Note: the PDK is modified. The flow below ran on ASAP7 with modified .lib files, in which the cells' delays, pin capacitances and power were randomly rescaled. The results are therefore not those of the original ASAP7. The other PDK files (.lef, .gds, wire RC) are unchanged.

===== config.mk =====
export PLATFORM = asap7
export DESIGN_NAME = taillight_input_conditioner_flat
export DESIGN_NICKNAME = d
export VERILOG_FILES = /design/src/rtl/taillight_input_conditioner_if.sv /design/src/rtl/taillight_input_conditioner.sv /design/src/flat_wrapper.sv
export SDC_FILE = /design/constraint.sdc
export NUM_CORES = 1
export LEC_CHECK = 0
export ABC_AREA = 0
export ABC_CLOCK_PERIOD_IN_PS = 750
export BUFFER_PORTS_ARGS = -buffer_cell BUFx2_ASAP7_75t_R
export CAP_MARGIN = 10
export CORE_MARGIN = 1.5
export CORE_UTILIZATION = 60
export CORNER = TC
export DETAILED_ROUTE_END_ITERATION = 10
export GPL_TIMING_DRIVEN = 0
export HOLD_SLACK_MARGIN = 12.0
export PLACE_DENSITY = 0.85
export SYNTH_ARGS = -nofsm -noshare
export SYNTH_HDL_FRONTEND = slang
export SYNTH_SLANG_ARGS = --single-unit
export TC_NLDM_LIB_FILES = /design/modified/asap7sc7p5t_AO_RVT_TT_nldm_211120.lib /design/modified/asap7sc7p5t_INVBUF_RVT_TT_nldm_220122.lib /design/modified/asap7sc7p5t_OA_RVT_TT_nldm_211120.lib /design/modified/asap7sc7p5t_SIMPLE_RVT_TT_nldm_211120.lib /design/modified/asap7sc7p5t_SEQ_RVT_TT_nldm_220123.lib

===== constraint.sdc =====
# times in ps, capacitances in fF
create_clock -name clk_50mhz -period 750 [get_ports clk_50mhz]
set_clock_uncertainty 15 [all_clocks]
set_input_delay 112.5 -clock clk_50mhz [delete_from_list [all_inputs] [get_ports clk_50mhz]]
set_output_delay 112.5 -clock clk_50mhz [all_outputs]
set_load 1 [all_outputs]

===== src/rtl/taillight_input_conditioner_if.sv =====
// Switch inputs and conditioned outputs of the taillight input conditioner.
// The slave side is the conditioner; the master side drives the raw switches.
interface taillight_input_conditioner_if;
    logic       sw_h;
    logic       sw_l;
    logic       sw_r;
    logic       clk_1hz;
    logic       tick;
    logic       H;
    logic       L;
    logic       R;
    logic [2:0] accepted; // debug view of accepted {h,l,r} before resolution

    modport master (
        output sw_h, sw_l, sw_r,
        input  clk_1hz, tick, H, L, R, accepted
    );

    modport slave (
        input  sw_h, sw_l, sw_r,
        output clk_1hz, tick, H, L, R, accepted
    );
endinterface


===== src/rtl/taillight_input_conditioner.sv =====
// Synchronizes, debounces and priority-resolves hazard/left/right switches and
// produces the slow taillight clock. Debounce included when TAILLIGHT_DEBOUNCE_EN is defined.
module taillight_input_conditioner #(
    parameter int CLK_HZ          = 50_000_000,
    parameter int OUT_HZ          = 1,
    parameter int DEBOUNCE_CYCLES = 1_000_000
) (
    input  logic                          clk_50mhz,
    input  logic                          rst_n,
    taillight_input_conditioner_if.slave  bus
);
    localparam int HALF = CLK_HZ / (2 * OUT_HZ);
    localparam int CW   = (HALF > 1) ? $clog2(HALF) : 1;

    logic [2:0] sync1_q, sync2_q;
    logic [2:0] acc;

    always_ff @(posedge clk_50mhz) begin
        if (!rst_n) begin
            sync1_q <= '0;
            sync2_q <= '0;
        end else begin
            sync1_q <= {bus.sw_h, bus.sw_l, bus.sw_r};
            sync2_q <= sync1_q;
        end
    end

`ifdef TAILLIGHT_DEBOUNCE_EN
    localparam int DW = (DEBOUNCE_CYCLES > 1) ? $clog2(DEBOUNCE_CYCLES) : 1;

    logic [2:0]    acc_q, acc_d;
    logic [DW-1:0] db_cnt_q [3];
    logic [DW-1:0] db_cnt_d [3];

    // A counter only runs while the synchronized input disagrees with the accepted value.
    always_comb begin
        acc_d = acc_q;
        for (int i = 0; i < 3; i++) begin
            db_cnt_d[i] = '0;
            if (sync2_q[i] != acc_q[i]) begin
                if (db_cnt_q[i] == DW'(DEBOUNCE_CYCLES - 1))
                    acc_d[i] = sync2_q[i];
                else
                    db_cnt_d[i] = db_cnt_q[i] + 1'b1;
            end
        end
    end

    always_ff @(posedge clk_50mhz) begin
        if (!rst_n) begin
            acc_q <= '0;
            for (int i = 0; i < 3; i++) db_cnt_q[i] <= '0;
        end else begin
            acc_q <= acc_d;
            for (int i = 0; i < 3; i++) db_cnt_q[i] <= db_cnt_d[i];
        end
    end

    assign acc = acc_q;
`else
    assign acc = sync2_q;
`endif

    logic [CW-1:0] div_cnt_q, div_cnt_d;
    logic          clk_q, clk_d;
    logic          tick_q, tick_d;
    logic [2:0]    hlr_q, hlr_d;
    logic [2:0]    hlr_res;
    logic          wrap;

    // Hazard, or both turn switches at once, lights everything as hazard.
    always_comb begin
        hlr_res = {1'b0, acc[1], acc[0]};
        if (acc[2] || (acc[1] && acc[0]))
            hlr_res = 3'b100;
    end

    always_comb begin
        wrap      = (div_cnt_q == CW'(HALF - 1));
        div_cnt_d = wrap ? '0 : div_cnt_q + 1'b1;
        clk_d     = wrap ? ~clk_q : clk_q;
        tick_d    = wrap && !clk_q;
        hlr_d     = (wrap && clk_q) ? hlr_res : hlr_q;
    end

    always_ff @(posedge clk_50mhz) begin
        if (!rst_n) begin
            div_cnt_q <= '0;
            clk_q     <= 1'b0;
            tick_q    <= 1'b0;
            hlr_q     <= '0;
        end else begin
            div_cnt_q <= div_cnt_d;
            clk_q     <= clk_d;
            tick_q    <= tick_d;
            hlr_q     <= hlr_d;
        end
    end

    assign bus.clk_1hz  = clk_q;
    assign bus.tick     = tick_q;
    assign bus.H        = hlr_q[2];
    assign bus.L        = hlr_q[1];
    assign bus.R        = hlr_q[0];
    assign bus.accepted = acc;
endmodule


===== src/flat_wrapper.sv =====
// flat-port wrapper written by rule: the top's interface ports become plain ports
module taillight_input_conditioner_flat 
#(
    parameter int CLK_HZ          = 50_000_000,
    parameter int OUT_HZ          = 1,
    parameter int DEBOUNCE_CYCLES = 1_000_000
)
  (clk_50mhz, rst_n, bus_sw_h, bus_sw_l, bus_sw_r, bus_clk_1hz, bus_tick, bus_H, bus_L, bus_R, bus_accepted);
  taillight_input_conditioner_if bus_i ();
  input  logic clk_50mhz;
  input  logic rst_n;
  input wire logic [$bits(bus_i.sw_h)-1:0] bus_sw_h;
  input wire logic [$bits(bus_i.sw_l)-1:0] bus_sw_l;
  input wire logic [$bits(bus_i.sw_r)-1:0] bus_sw_r;
  output wire logic [$bits(bus_i.clk_1hz)-1:0] bus_clk_1hz;
  output wire logic [$bits(bus_i.tick)-1:0] bus_tick;
  output wire logic [$bits(bus_i.H)-1:0] bus_H;
  output wire logic [$bits(bus_i.L)-1:0] bus_L;
  output wire logic [$bits(bus_i.R)-1:0] bus_R;
  output wire logic [$bits(bus_i.accepted)-1:0] bus_accepted;
  assign bus_i.sw_h = bus_sw_h;
  assign bus_i.sw_l = bus_sw_l;
  assign bus_i.sw_r = bus_sw_r;
  assign bus_clk_1hz = bus_i.clk_1hz;
  assign bus_tick = bus_i.tick;
  assign bus_H = bus_i.H;
  assign bus_L = bus_i.L;
  assign bus_R = bus_i.R;
  assign bus_accepted = bus_i.accepted;
  taillight_input_conditioner #(.CLK_HZ(CLK_HZ), .OUT_HZ(OUT_HZ), .DEBOUNCE_CYCLES(DEBOUNCE_CYCLES)) u_core (.clk_50mhz(clk_50mhz), .rst_n(rst_n), .bus(bus_i));
endmodule

===== asap7_excerpts/config.mk =====
# Excerpt of asap7/config.mk
# A value set with ?= is a default, which the design's own settings replace.
export DONT_USE_CELLS          = *x1p*_ASAP7* *xp*_ASAP7*
export DONT_USE_CELLS          += SDF* ICG*
export PLACE_DENSITY ?= 0.60
export MIN_ROUTING_LAYER       ?= M2
export MIN_CLK_ROUTING_LAYER   ?= M4
export MAX_ROUTING_LAYER       ?= M7

===== asap7_excerpts/tech.lef =====
# Excerpt of asap7/lef/asap7_tech_1x_201209.lef
LAYER M2
  TYPE ROUTING ;
  DIRECTION HORIZONTAL ;
  WIDTH 0.018 ;
  PITCH 0.045 0.036 ;
END M2
LAYER M3
  TYPE ROUTING ;
  DIRECTION VERTICAL ;
  PITCH 0.036 ;
  WIDTH 0.018 ;
END M3
LAYER M4
  TYPE ROUTING ;
  DIRECTION HORIZONTAL ;
  PITCH 0.048 ;
  WIDTH 0.024 ;
END M4
LAYER M5
  TYPE ROUTING ;
  DIRECTION VERTICAL ;
  PITCH 0.048 ;
  WIDTH 0.024 ;
END M5
LAYER M6
  TYPE ROUTING ;
  DIRECTION HORIZONTAL ;
  PITCH 0.064 ;
  WIDTH 0.032 ;
END M6
LAYER M7
  TYPE ROUTING ;
  DIRECTION VERTICAL ;
  PITCH 0.064 ;
  WIDTH 0.032 ;
  TYPE ROUTING ;
  DIRECTION VERTICAL ;
END M7
# Excerpt of asap7/lef/asap7sc7p5t_28_R_1x_220121a.lef
SITE asap7sc7p5t
  CLASS CORE ;
  SIZE 0.054 BY 0.270 ;
END asap7sc7p5t

===== asap7_excerpts/setRC.tcl =====
# Excerpt of asap7/setRC.tcl
# kohm/um and fF/um, for estimates until the routed wires are extracted.
set_layer_rc -layer M2 -resistance 4.62311E-02 -capacitance 1.84542E-01
set_layer_rc -layer M3 -resistance 3.63251E-02 -capacitance 1.53955E-01
set_layer_rc -layer M4 -resistance 2.03083E-02 -capacitance 1.89434E-01
set_layer_rc -layer M5 -resistance 1.93005E-02 -capacitance 1.71593E-01
set_layer_rc -layer M6 -resistance 1.18619E-02 -capacitance 1.76146E-01
set_layer_rc -layer M7 -resistance 1.25311E-02 -capacitance 1.47030E-01
set_wire_rc -signal -resistance 3.23151E-02 -capacitance 1.73323E-01
set_wire_rc -clock -resistance 5.13971E-02 -capacitance 1.44549E-01

===== asap7_excerpts/modified/cells.lib =====
/* Modified .lib (not the original ASAP7 values) */
/* Excerpt of the modified library that the flow read. Cells: for some kinds of gate, the type with
   the most instances after synthesis (run 1). Some cells of the worst setup path after synthesis
   (run 1) are included. Some of that path's arcs have their delay table, with only the index points
   near the path's slews and loads. The other tables are samples, cut to their first index points.
   Units and nominal conditions, the same in each file, are given once. Everything else is left out.
   */
/* /design/modified/asap7sc7p5t_AO_RVT_TT_nldm_211120.lib (modified) */
library (asap7sc7p5t_AO_RVT_TT_nldm_211120) {
  delay_model : table_lookup;
  capacitive_load_unit (1,ff);
  leakage_power_unit : "1pW";
  time_unit : "1ps";
  voltage_unit : "1V";
  nom_voltage : 0.7;
  lu_table_template (delay_template_7x7_x1) {
    variable_1 : input_net_transition;
    variable_2 : total_output_net_capacitance;
  }
  cell (AO21x1_ASAP7_75t_R) {
    area : 0.08748;
    leakage_power () {
      value : 114.053;
    }
    pin (Y) {
      direction : output;
      function : "(A1 * A2) + (B)";
      max_capacitance : 46.08;
      timing () {
        related_pin : "A1";
        timing_sense : positive_unate;
        timing_type : combinational;
        cell_rise (delay_template_7x7_x1) {
          index_1 ("5, 10");
          index_2 ("0.72, 1.44");
          values ( \
            "26.7573, 32.0091", \
            "28.5353, 33.7845" \
          );
        }
      }
    }
    pin (A1) {
      direction : input;
      capacitance : 0.417019;
    }
    pin (A2) {
      direction : input;
      capacitance : 0.427515;
    }
    pin (B) {
      direction : input;
      capacitance : 0.428053;
    }
  }
}
/* /design/modified/asap7sc7p5t_INVBUF_RVT_TT_nldm_220122.lib (modified) */
library (asap7sc7p5t_INVBUF_RVT_TT_nldm_211120) {
  lu_table_template (delay_template_7x7_x1) {
    variable_1 : input_net_transition;
    variable_2 : total_output_net_capacitance;
  }
  cell (BUFx3_ASAP7_75t_R) {
    area : 0.08748;
    leakage_power () {
      value : 122.782;
    }
    pin (Y) {
      direction : output;
      function : "A";
      max_capacitance : 92.16;
      timing () {
        related_pin : "A";
        timing_sense : positive_unate;
        timing_type : combinational;
        cell_fall (delay_template_7x7_x1) {
          index_1 ("5, 10, 20, 40");
          index_2 ("2.88, 5.76, 11.52");
          values ( \
            "24.7154, 29.6393, 38.3508", \
            "26.942, 31.8639, 40.605", \
            "31.7497, 36.6444, 45.1637", \
            "40.0305, 45.0874, 53.861" \
          );
        }
      }
    }
    pin (A) {
      direction : input;
      capacitance : 0.673661;
    }
  }
  cell (INVx1_ASAP7_75t_R) {
    area : 0.04374;
    leakage_power () {
      value : 36.3227;
    }
    pin (Y) {
      direction : output;
      function : "!A";
      max_capacitance : 46.08;
      timing () {
        related_pin : "A";
        timing_sense : negative_unate;
        timing_type : combinational;
        cell_rise (delay_template_7x7_x1) {
          index_1 ("5, 10, 20");
          index_2 ("0.72, 1.44, 2.88");
          values ( \
            "7.39065, 10.5301, 16.6658", \
            "9.30832, 12.429, 18.5248", \
            "12.4047, 16.3374, 22.6461" \
          );
        }
      }
    }
    pin (A) {
      direction : input;
      capacitance : 0.650924;
    }
  }
}
/* /design/modified/asap7sc7p5t_OA_RVT_TT_nldm_211120.lib (modified) */
library (asap7sc7p5t_OA_RVT_TT_nldm_211120) {
  lu_table_template (delay_template_7x7_x1) {
    variable_1 : input_net_transition;
    variable_2 : total_output_net_capacitance;
  }
  power_lut_template (power_template_7x7_x1) {
    variable_1 : input_transition_time;
    variable_2 : total_output_net_capacitance;
  }
  cell (OAI21x1_ASAP7_75t_R) {
    area : 0.11664;
    leakage_power () {
      value : 82.6501;
    }
    pin (Y) {
      direction : output;
      function : "(!A1 * !A2) + (!B)";
      max_capacitance : 46.08;
      timing () {
        related_pin : "A2";
        timing_sense : negative_unate;
        timing_type : combinational;
        cell_rise (delay_template_7x7_x1) {
          index_1 ("20, 40");
          index_2 ("0.72, 1.44");
          values ( \
            "15.5741, 18.9296", \
            "19.548, 23.5531" \
          );
        }
      }
      internal_power () {
        related_pin : "B";
        when : "(!A1 * A2)";
        rise_power (power_template_7x7_x1) {
          index_1 ("5, 10");
          index_2 ("0.72, 1.44");
          values ( \
            "0.336616, 0.340231", \
            "0.326811, 0.333359" \
          );
        }
      }
    }
    pin (A1) {
      direction : input;
      capacitance : 1.12352;
    }
    pin (A2) {
      direction : input;
      capacitance : 0.962022;
    }
    pin (B) {
      direction : input;
      capacitance : 1.2632;
    }
  }
}
/* /design/modified/asap7sc7p5t_SIMPLE_RVT_TT_nldm_211120.lib (modified) */
library (asap7sc7p5t_SIMPLE_RVT_TT_nldm_211120) {
  lu_table_template (delay_template_7x7_x1) {
    variable_1 : input_net_transition;
    variable_2 : total_output_net_capacitance;
  }
  power_lut_template (power_template_7x7_x1) {
    variable_1 : input_transition_time;
    variable_2 : total_output_net_capacitance;
  }
  cell (AND3x1_ASAP7_75t_R) {
    area : 0.08748;
    leakage_power () {
      value : 69.5244;
    }
    pin (Y) {
      direction : output;
      function : "(A * B * C)";
      max_capacitance : 46.08;
      internal_power () {
        related_pin : "C";
        rise_power (power_template_7x7_x1) {
          index_1 ("5, 10, 20");
          index_2 ("0.72, 1.44, 2.88");
          values ( \
            "0.124995, 0.130447, 0.136308", \
            "0.120884, 0.126087, 0.131983", \
            "0.114825, 0.119545, 0.122474" \
          );
        }
      }
    }
    pin (A) {
      direction : input;
      capacitance : 0.53078;
    }
    pin (B) {
      direction : input;
      capacitance : 0.497714;
    }
    pin (C) {
      direction : input;
      capacitance : 0.497061;
    }
  }
  cell (AND3x2_ASAP7_75t_R) {
    area : 0.10206;
    pin (Y) {
      direction : output;
      function : "(A * B * C)";
      max_capacitance : 92.16;
      timing () {
        related_pin : "C";
        timing_sense : positive_unate;
        timing_type : combinational;
        cell_rise (delay_template_7x7_x1) {
          index_1 ("20, 40");
          index_2 ("1.44, 2.88");
          values ( \
            "54.3371, 61.6835", \
            "59.8701, 67.3002" \
          );
        }
      }
    }
    pin (A) {
      direction : input;
      capacitance : 0.531412;
    }
    pin (B) {
      direction : input;
      capacitance : 0.495725;
    }
    pin (C) {
      direction : input;
      capacitance : 0.525703;
    }
  }
  cell (NAND2x1_ASAP7_75t_R) {
    area : 0.08748;
    leakage_power () {
      value : 72.076;
    }
    pin (Y) {
      direction : output;
      function : "(!A) + (!B)";
      max_capacitance : 46.08;
      timing () {
        related_pin : "A";
        timing_sense : negative_unate;
        timing_type : combinational;
        cell_rise (delay_template_7x7_x1) {
          index_1 ("5, 10, 20");
          index_2 ("0.72, 1.44, 2.88");
          values ( \
            "15.5657, 20.0119, 28.6842", \
            "18.1387, 22.731, 31.3743", \
            "23.626, 28.1318, 36.8822" \
          );
        }
      }
    }
    pin (A) {
      direction : input;
      capacitance : 0.871361;
    }
    pin (B) {
      direction : input;
      capacitance : 0.871491;
    }
  }
  cell (NOR2x1_ASAP7_75t_R) {
    area : 0.08748;
    leakage_power () {
      value : 37.7489;
    }
    pin (Y) {
      direction : output;
      function : "(!A * !B)";
      max_capacitance : 46.08;
      timing () {
        related_pin : "A";
        timing_sense : negative_unate;
        timing_type : combinational;
        cell_rise (delay_template_7x7_x1) {
          index_1 ("5, 10");
          index_2 ("0.72, 1.44");
          values ( \
            "16.9979, 22.1364", \
            "19.7518, 24.9308" \
          );
        }
      }
    }
    pin (A) {
      direction : input;
      capacitance : 0.881197;
    }
    pin (B) {
      direction : input;
      capacitance : 0.895118;
    }
  }
  cell (OR3x1_ASAP7_75t_R) {
    area : 0.08748;
    leakage_power () {
      value : 83.9685;
    }
    pin (Y) {
      direction : output;
      function : "(A) + (B) + (C)";
      max_capacitance : 46.08;
    }
    pin (A) {
      direction : input;
      capacitance : 0.585594;
    }
    pin (B) {
      direction : input;
      capacitance : 0.547531;
    }
    pin (C) {
      direction : input;
      capacitance : 0.547815;
    }
  }
  cell (OR5x1_ASAP7_75t_R) {
    area : 0.11664;
    pin (Y) {
      direction : output;
      function : "(A) + (B) + (C) + (D) + (E)";
      max_capacitance : 46.08;
      timing () {
        related_pin : "A";
        timing_sense : positive_unate;
        timing_type : combinational;
        cell_fall (delay_template_7x7_x1) {
          index_1 ("40, 80");
          index_2 ("0.72, 1.44");
          values ( \
            "50.0216, 54.8758", \
            "60.0262, 65.1794" \
          );
        }
      }
    }
    pin (A) {
      direction : input;
      capacitance : 0.511494;
    }
    pin (B) {
      direction : input;
      capacitance : 0.46497;
    }
    pin (C) {
      direction : input;
      capacitance : 0.463326;
    }
    pin (D) {
      direction : input;
      capacitance : 0.46395;
    }
    pin (E) {
      direction : input;
      capacitance : 0.500885;
    }
  }
  cell (XOR2x2_ASAP7_75t_R) {
    area : 0.16038;
    leakage_power () {
      value : 191.436;
    }
    pin (Y) {
      direction : output;
      function : "(A * !B) + (!A * B)";
      max_capacitance : 92.16;
      timing () {
        related_pin : "A";
        timing_sense : positive_unate;
        timing_type : combinational;
        when : "!B";
        cell_rise (delay_template_7x7_x1) {
          index_1 ("5, 10, 20");
          index_2 ("1.44, 2.88, 5.76");
          values ( \
            "33.3721, 39.0319, 48.7318", \
            "35.1197, 40.7756, 50.4754", \
            "38.3602, 43.9897, 53.6556" \
          );
        }
      }
    }
    pin (A) {
      direction : input;
      capacitance : 0.653794;
    }
    pin (B) {
      direction : input;
      capacitance : 0.690142;
    }
  }
}
/* /design/modified/asap7sc7p5t_SEQ_RVT_TT_nldm_220123.lib (modified) */
library (asap7sc7p5t_SEQ_RVT_TT_nldm_220123) {
  lu_table_template (delay_template_7x7) {
    variable_1 : input_net_transition;
    variable_2 : total_output_net_capacitance;
  }
  power_lut_template (passive_power_template_7x1) {
    variable_1 : input_transition_time;
  }
  cell (DFFHQNx1_ASAP7_75t_R) {
    area : 0.2916;
    leakage_power () {
      value : 124.058;
    }
    pin (QN) {
      direction : output;
      function : "IQN";
      max_capacitance : 46.08;
      timing () {
        related_pin : "CLK";
        timing_sense : non_unate;
        timing_type : rising_edge;
        cell_fall (delay_template_7x7) {
          index_1 ("5, 10, 20");
          index_2 ("2.88, 5.76");
          values ( \
            "70.7339, 85.6454", \
            "72.8197, 87.7318", \
            "76.7452, 91.6609" \
          );
        }
      }
    }
    pin (CLK) {
      direction : input;
      capacitance : 0.417768;
      internal_power () {
        when : "(!D * !QN)";
        fall_power (passive_power_template_7x1) {
          index_1 ("5, 10, 20");
          values ( \
            "0.717296, 0.713006, 0.705632" \
          );
        }
      }
    }
    pin (D) {
      direction : input;
      capacitance : 0.491763;
    }
    ff (IQN,IQNN) {
      clocked_on : "CLK";
      next_state : "!D";
    }
  }
}

Results with the modified .lib:
## The excerpt's cells in the synthesized netlist (run 1)

Instances and area:

| cell | number | total area (um^2) |
|---|---|---|
| DFFHQNx1 | 36 | 10.498 |
| INVx1 | 19 | 0.831 |
| AND3x1 | 15 | 1.312 |
| NAND2x1 | 14 | 1.225 |
| OR3x1 | 14 | 1.225 |
| OAI21x1 | 12 | 1.400 |
| NOR2x1 | 8 | 0.700 |
| OR5x1 | 6 | 0.700 |
| BUFx3 | 4 | 0.350 |
| AO21x1 | 2 | 0.175 |
| XOR2x2 | 1 | 0.160 |
| AND3x2 | 1 | 0.102 |
| types not in the excerpt (15) | 52 | 6.503 |
| all cells | 184 | 25.180 |

## Slew, load and delay along the worst setup path after synthesis (run 1)

No wires, ideal clock.

| start of the path | value |
|---|---|
| path type | register -> register |
| launch clock arrival | 0.0 ps |

Arc by arc:

| cell | timing arc | edge in and out | input slew (ps) | fanout | load capacitance (fF) | arc delay (ps) |
|---|---|---|---|---|---|---|
| DFFHQNx1 | CLK to QN | rise to fall | 0.0 | 6 | 3.87 | 73.7 |
| OR5x1 | A to Y | fall to fall | 49.4 | 1 | 0.67 | 52.1 |
| BUFx3 | A to Y | fall to fall | 17.8 | 8 | 5.20 | 34.7 |
| OR4x1 | D to Y | fall to fall | 21.4 | 2 | 1.78 | 50.4 |
| BUFx3 | A to Y | fall to fall | 24.3 | 10 | 7.75 | 41.4 |
| OAI21x1 | A2 to Y | fall to rise | 28.8 | 1 | 0.53 | 16.3 |
| AND3x2 | C to Y | rise to rise | 26.1 | 1 | 0.49 | 51.2 |

| at the end point | value |
|---|---|
| data arrival time | 319.8 ps |
| data required time | 709.3 ps |
| path slack | 389.5 ps |

Results with the modified .lib:
==> results of run 1 <==
## flip-flops by register name, indices dropped and copies added, names as in the netlist
name	flops
u_core.bus.tick	1
u_core.hlr_q	3
u_core.div_cnt_q	25
u_core.bus.clk_1hz	1
u_core.sync1_q	3
u_core.bus.accepted	3
## worst paths after layout
kind	to	slack [ps]	depth (start not counted)
setup / recovery	u_core.div_cnt_q[12]	365	6
hold / removal	u_core.bus.accepted[0]	48	1
setup reg to reg	u_core.div_cnt_q[12]	365	6
hold reg to reg	u_core.bus.accepted[0]	48	1
## Yosys cell counts (all sizes together)
master / number / share of area, %
NAND3: 2 / 1.3
INV: 19 / 3.3
AND3: 16 / 5.6
OR3: 14 / 4.9
OR5: 6 / 2.8
OAI21: 12 / 5.6
XOR2: 1 / 0.64
OA211: 11 / 5.1
NOR2: 8 / 2.8
AO21: 2 / 0.69
NOR3: 4 / 3.1
OA31: 2 / 1.7
BUF: 7 / 2.3
AO31: 1 / 0.93
OR2: 7 / 2.4
AND2: 7 / 2.7
AND4: 2 / 0.87
OR4: 11 / 4.6
NAND2: 14 / 4.9
DFFHQN: 36 / 42
AND5: 2 / 2.3
## placed cells by master (no fill, tap or decap), drive strengths merged
cell,Yosys,routed
OA211,11,11
OR2,7,7
AND4,2,2
OR5,6,6
OAI21,12,12
AO31,1,1
AND2,7,7
AND5,2,2
DFFHQN,36,36
OR4,11,11
BUF,7,27
AND3,16,16
AO21,2,2
NOR2,8,8
OR3,14,14
OA31,2,2
XOR2,1,1
INV,19,19
NOR3,4,4
NAND3,2,2
NAND2,14,14
## cell families (layout without fill, tap and decap cells)
family                 count (synthesis)  in the layout  synth area share (%)
AND/OR/NAND/NOR                       93             93                  38.1
AO/OA/AOI/OAI                         28             28                  14.0
flip-flops                            36             36                  41.7
XOR/XNOR                               1              1                 0.637
buffers and inverters                 26             46                  5.56
## per-stage QoR
stage | cell area (um2) | hold WS [ps] | utilization [%] | setup slack (ps)
3_3_place_gp | 27.4 | 53.2 | 68.7 | 376
5_1_grt | 28.1 | 49.1 | 70.4 | 356
3_5_place_dp | 27.4 | 54.9 | 68.7 | 371
6_report | 28.1 | 47.9 | 70.4 | 365
4_1_cts | 28.1 | 47.7 | 70.4 | 368
2_1_floorplan | 25.2 | 53.2 | - | 390
## layer usage
layer	vias up	part of all wire [%]	track usage [%]
M1	691	-	-
M4	15	6.5	2.34
M7	-	0	0
M3	80	50	12.3
M2	934	40	12.9
M5	0	3.1	1.86
M6	0	0	0
## report_power, final
group	internal, mW	switching (mW)
Clock	0.0200	0.0166
Sequential	0.0713	0.000875
Combinational	0.00245	0.00174
## worst max-delay path: stages, from the launching register on
cell	delay, ps
DFFHQNx1	89
OR4x1	50
BUFx3	36
OR4x1	58
OA31x2	40
BUFx2	44
OA211x2	50
## area by class of cell
| type | instances | area, um2 |
|---|---|---|
| well taps | 46 | 1.34 |
| clock buffers | 8 | 0.685 |
| plain buffers | 7 | 0.569 |
| fillers | 187 | 11.8 |
| flip-flops and latches | 36 | 10.5 |
| multi-input cells | 122 | 13.3 |
| inverters | 19 | 0.831 |
| repair buffers | 12 | 0.875 |
==> flow_summary.ini, run 1 <==
[clocking]
ctsResizeCount = 0
clkSinkCount = 36
cts_hold_buf = 0
cts_setup_buffers = 0
path_clk_slew_ps = 40
cts_htree_levels = 2
clk_latency_ps = 70
cts-root-buf = BUFx2
cts.path.max_buffers = 2
cts_made_buffers = 5
tritoncts = built

[setup_path]
required_ps = 803
crit_path_end_kind = flop
crit_type = reg2reg
start_kind = flop
r2r-start = u_core.div_cnt_q[14]
crit_path_start = u_core.div_cnt_q[14]
crit_arrival_ps = 438
path_max_fanout = 10

[synth]
synth_cell_type_count = 27
syn_avg_cell_area_um2 = 0.137
synth_seq_cells = 36
yosys_warnings = 1
netlist_area_um2 = 25.2
synth_cells = 184
synth_fp_nets = 189
synth_seq_area_share_pct = 41.7

[placement]
portBuffers = 12
dpl.cell_count = 242
dp_hpwl_um = 315
place.gp.congestion = 0.468

[timing]
post-route-period-util_pct = 51.3
fmax_mhz = 2600
slew-limit-headroom_pct = 63.3
timing.setup.tns_ps = 0
setup_violations = 0
grt_setup_unrepaired = no
drv_slew = 0
tightestPinTransition_ps = 118
min_period_ps = 385
hold_violations = 0

[final_layout]
syn_to_final_growth_pct = 11.5
instances_no_fill = 250
n_antenna_cell = 0
nets = 208
layout-drive-gt1-share_pct = 30.9

[power_and_ir_drop]
power_uw = 113
ir_drop_uv = 1510
power_density_nw_per_um2 = 4030
p_leak_nw = 15.4

[worst_hold_path]
hold_path.class = reg2reg
min_from = u_core.sync1_q[0]

[global_route]
grt_pass1_wl_um = 699
global_route.overflow_total = 0
grt_max_degree = 11
grt_pass1_vias = 1626
track_usage_pct = 6.04

[route]
drc = 0
drt_iter0_markers = 52
drtPass1Iterations = 3
dr_wl_m4_um = 27
drt_wl_total_um = 414
postRouteAntennaNets = 0
vias_per_cell = 6.88
num_vias = 1720
m2_length_um = 165
wl_per_cell_um = 1.66
wl_m3_um = 208

[floorplan]
dieHeight_um = 9.48
top_level_ports = 13
start_util_pct = 63.1
die_area_um2 = 89.8
die_w_um = 9.48
core_um2 = 39.9
rows = 23

[job]
cap_viol_max_count = 0

[run_status]
status = finished, final reports clean
No activity file was read; power rests on OpenSTA's default activity.
==> run 2, diff against run 1 <==
--- a/config.mk
+++ b/config.mk
@@ -5,8 +5,8 @@
 export SDC_FILE = /design/constraint.sdc
 export NUM_CORES = 1
 export LEC_CHECK = 0
-export ABC_AREA = 0
-export ABC_CLOCK_PERIOD_IN_PS = 750
+export ABC_AREA = 1
+export ABC_CLOCK_PERIOD_IN_PS = 370
 export BUFFER_PORTS_ARGS = -buffer_cell BUFx2_ASAP7_75t_R
 export CAP_MARGIN = 10
 export CORE_MARGIN = 1.5
==> constraint.sdc (replaced) <==
# times in ps, capacitances in fF
create_clock -name clk_50mhz -period 370 [get_ports clk_50mhz]
set_clock_uncertainty 15 [all_clocks]
set_input_delay 55.5 -clock clk_50mhz [delete_from_list [all_inputs] [get_ports clk_50mhz]]
set_output_delay 55.5 -clock clk_50mhz [all_outputs]
set_load 1 [all_outputs]
Results with the modified .lib:
==> flow_summary.ini, run 2 <==
[job]
cap_viol_max_count = 0

[final_layout]
largest_reg_flops = 25
n_antenna_cell = 0
most-common-layout-cells = DFFHQNx1 (36), INVx1 (30), BUFx2 (26), OR3x1 (26), BUFx3 (23)
nets = 260
final_common_cell = DFFHQNx1
fillers = 222
layout-drive-gt1-share_pct = 37.1
largest-register = u_core.div_cnt_q
syn_to_final_growth_pct = 20.3

[setup_path]
crit_type = reg2reg
cp_common_cell = NAND2x2
required_ps = 407
cp_top_family = simple AND/OR/NAND/NOR gates
crit_arrival_ps = 404
crit_slowest_cell = DFFHQNx1
crit_path_end_kind = flop
path_max_fanout = 7
start_kind = flop
cp_cell_sequence = INVx2 -> NAND2x2 -> NOR2x1 -> NAND3x1 -> OR3x1 -> NAND2x2 -> BUFx6f -> NOR2x2
slowest_delay_ps = 80
crit_buf_inv = 2

[synth]
syn_avg_cell_area_um2 = 0.129
synth_fp_nets = 214
yosys_warnings = 1
synth_cells = 209
async_flop_share_pct = 0
synth_seq_cells = 36
yosysTopAreaCell = DFFHQNx1
synth.top_cell.area_share_pct = 38.8
synth_common_cells = DFFHQNx1 (36), INVx1 (34), OR3x1 (26), NAND2x1 (19), OAI21x1 (17)
synth_area_leaders = DFFHQNx1 (39%), OR3x1 (8.4%), OAI21x1 (7.3%)
netlist_area_um2 = 27.1
synth_flop_cell = DFFHQNx1
synth_cell_type_count = 19
synth_seq_area_share_pct = 38.8
synth.most_common_cell = DFFHQNx1

[clocking]
cts_htree_levels = 2
tritoncts = built
path_clk_slew_ps = 45
clk_latency_ps = 72
cts-root-buf = BUFx2
clkSinkCount = 36
cts_made_buffers = 5
cts.path.max_buffers = 2

[power_and_ir_drop]
ir_drop_uv = 1840
p_leak_nw = 20.0
power_density_nw_per_um2 = 6990

[route]
drtPass1Iterations = 4
vias_per_cell = 5.83
postRouteAntennaNets = 0
dr_wl_m4_um = 27
drt_wl_total_um = 424
wl_per_cell_um = 1.39
drc = 0
m2_length_um = 166
drt_iter0_markers = 22
wl_m3_um = 221
num_vias = 1773

[floorplan]
start_util_pct = 62.4
core_um2 = 43.4
die_area_um2 = 94.4
dieHeight_um = 9.72
rows = 24
top_level_ports = 13
die_w_um = 9.72

[timing]
tightestPinTransition_ps = 84.7
min_period_ps = 368
setup_ws_ps = 2.38
drv_slew = 0
hold_violations = 0
post-route-period-util_pct = 99.4
grt_setup_unrepaired = yes
setup_violations = 0
slew-limit-headroom_pct = 73.5
fmax_mhz = 2720
whs_ps = 17.1

[global_route]
track_usage_pct = 5.70
grt_pass1_vias = 1713
global_route.overflow_total = 0
grt_max_degree = 12
grt_pass1_wl_um = 714

[placement]
dp_hpwl_um = 282
portBuffers = 11
preCtsSetupSlack_ps = -26.9
place.gp.congestion = 0.487

[run_status]
status = finished, final reports clean

[worst_hold_path]
hold_path.class = in2reg
run 2: power breakdown:
| part | internal, mW | total (mW) | switching (mW) |
|---|---|---|---|
| sequential | 0.145 | 0.145 | 0.000864 |
| combinational | 0.0111 | 0.0190 | 0.00786 |
| clock | 0.0263 | 0.0631 | 0.0368 |
run 2: kinds of logic (layout without fill, tap and decap cells):
| family | after synthesis | in the layout | share of synthesized area [%] |
|---|---|---|---|
| AO/OA/AOI/OAI | 26 | 26 | 11.1 |
| buffers and inverters | 42 | 89 | 8.89 |
| XOR/XNOR | 13 | 13 | 7.70 |
| flip-flops | 36 | 36 | 38.8 |
| AND/OR/NAND/NOR | 92 | 92 | 33.5 |
run 2: metrics by stage:
step                      power [mW]  util [%]  area (um2)  setup TNS [ps]  std cells
after detailed placement       0.165      67.4        29.3            -482        268
after floorplan                0.163         -        27.1           -37.5        209
after global routing           0.232      75.0        32.5            -114        304
final                          0.227      75.0        32.5               0        304
after CTS                      0.226      73.7        32.0            -167        298
after global placement         0.165      67.4        29.3            -439        268
run 2: worst paths after layout:
check	cells after the start	slack, ps	to	from
worst max-delay path	8	2	u_core.div_cnt_q[1]	u_core.div_cnt_q[18]
worst min-delay path	3	17	u_core.hlr_q[0]	rst_n
worst max register to register	8	2	u_core.div_cnt_q[1]	u_core.div_cnt_q[18]
worst min register to register	1	53	u_core.bus.accepted[1]	u_core.sync1_q[1]
run 2: area by class of cell:
type                       count  area (um2)  share of cell area (%)
buffer                         5       0.627                    1.93
timing repair buffer          42        3.54                    10.9
clock buffer                   6       0.437                    1.34
inverter                      34        1.55                    4.75
multi-input combinational    131        14.4                    44.1
sequential                    36        10.5                    32.3
tap                           48        1.40                    4.30
clock inverter                 2       0.131                   0.403
run 2: timing repair:
action	4_1_cts	5_1_grt
resized for setup	11	3
setup endpoints to repair	24	26
pin swaps	5	7
endpoints found under the hold margin	3	0
gates cloned	2	0
hold buffers	6	0
setup buffers	15	8
run 2: tightest hold or removal path: cells and delay by family:
kind            cells  cell delay, ps
buf+inv             1              37
simple gates        1              16
compound gates      1              14
run 2: per-layer routing:
| metal | vias up | global-route usage (%) | share of wire, % |
|---|---|---|---|
| M4 | 15 | 2.05 | 6.4 |
| M5 | 0 | 1.74 | 2.1 |
| M2 | 943 | 12.1 | 39 |
| M7 | - | 0 | 0 |
| M6 | 0 | 0 | 0 |
| M1 | 756 | - | - |
| M3 | 59 | 11.7 | 52 |
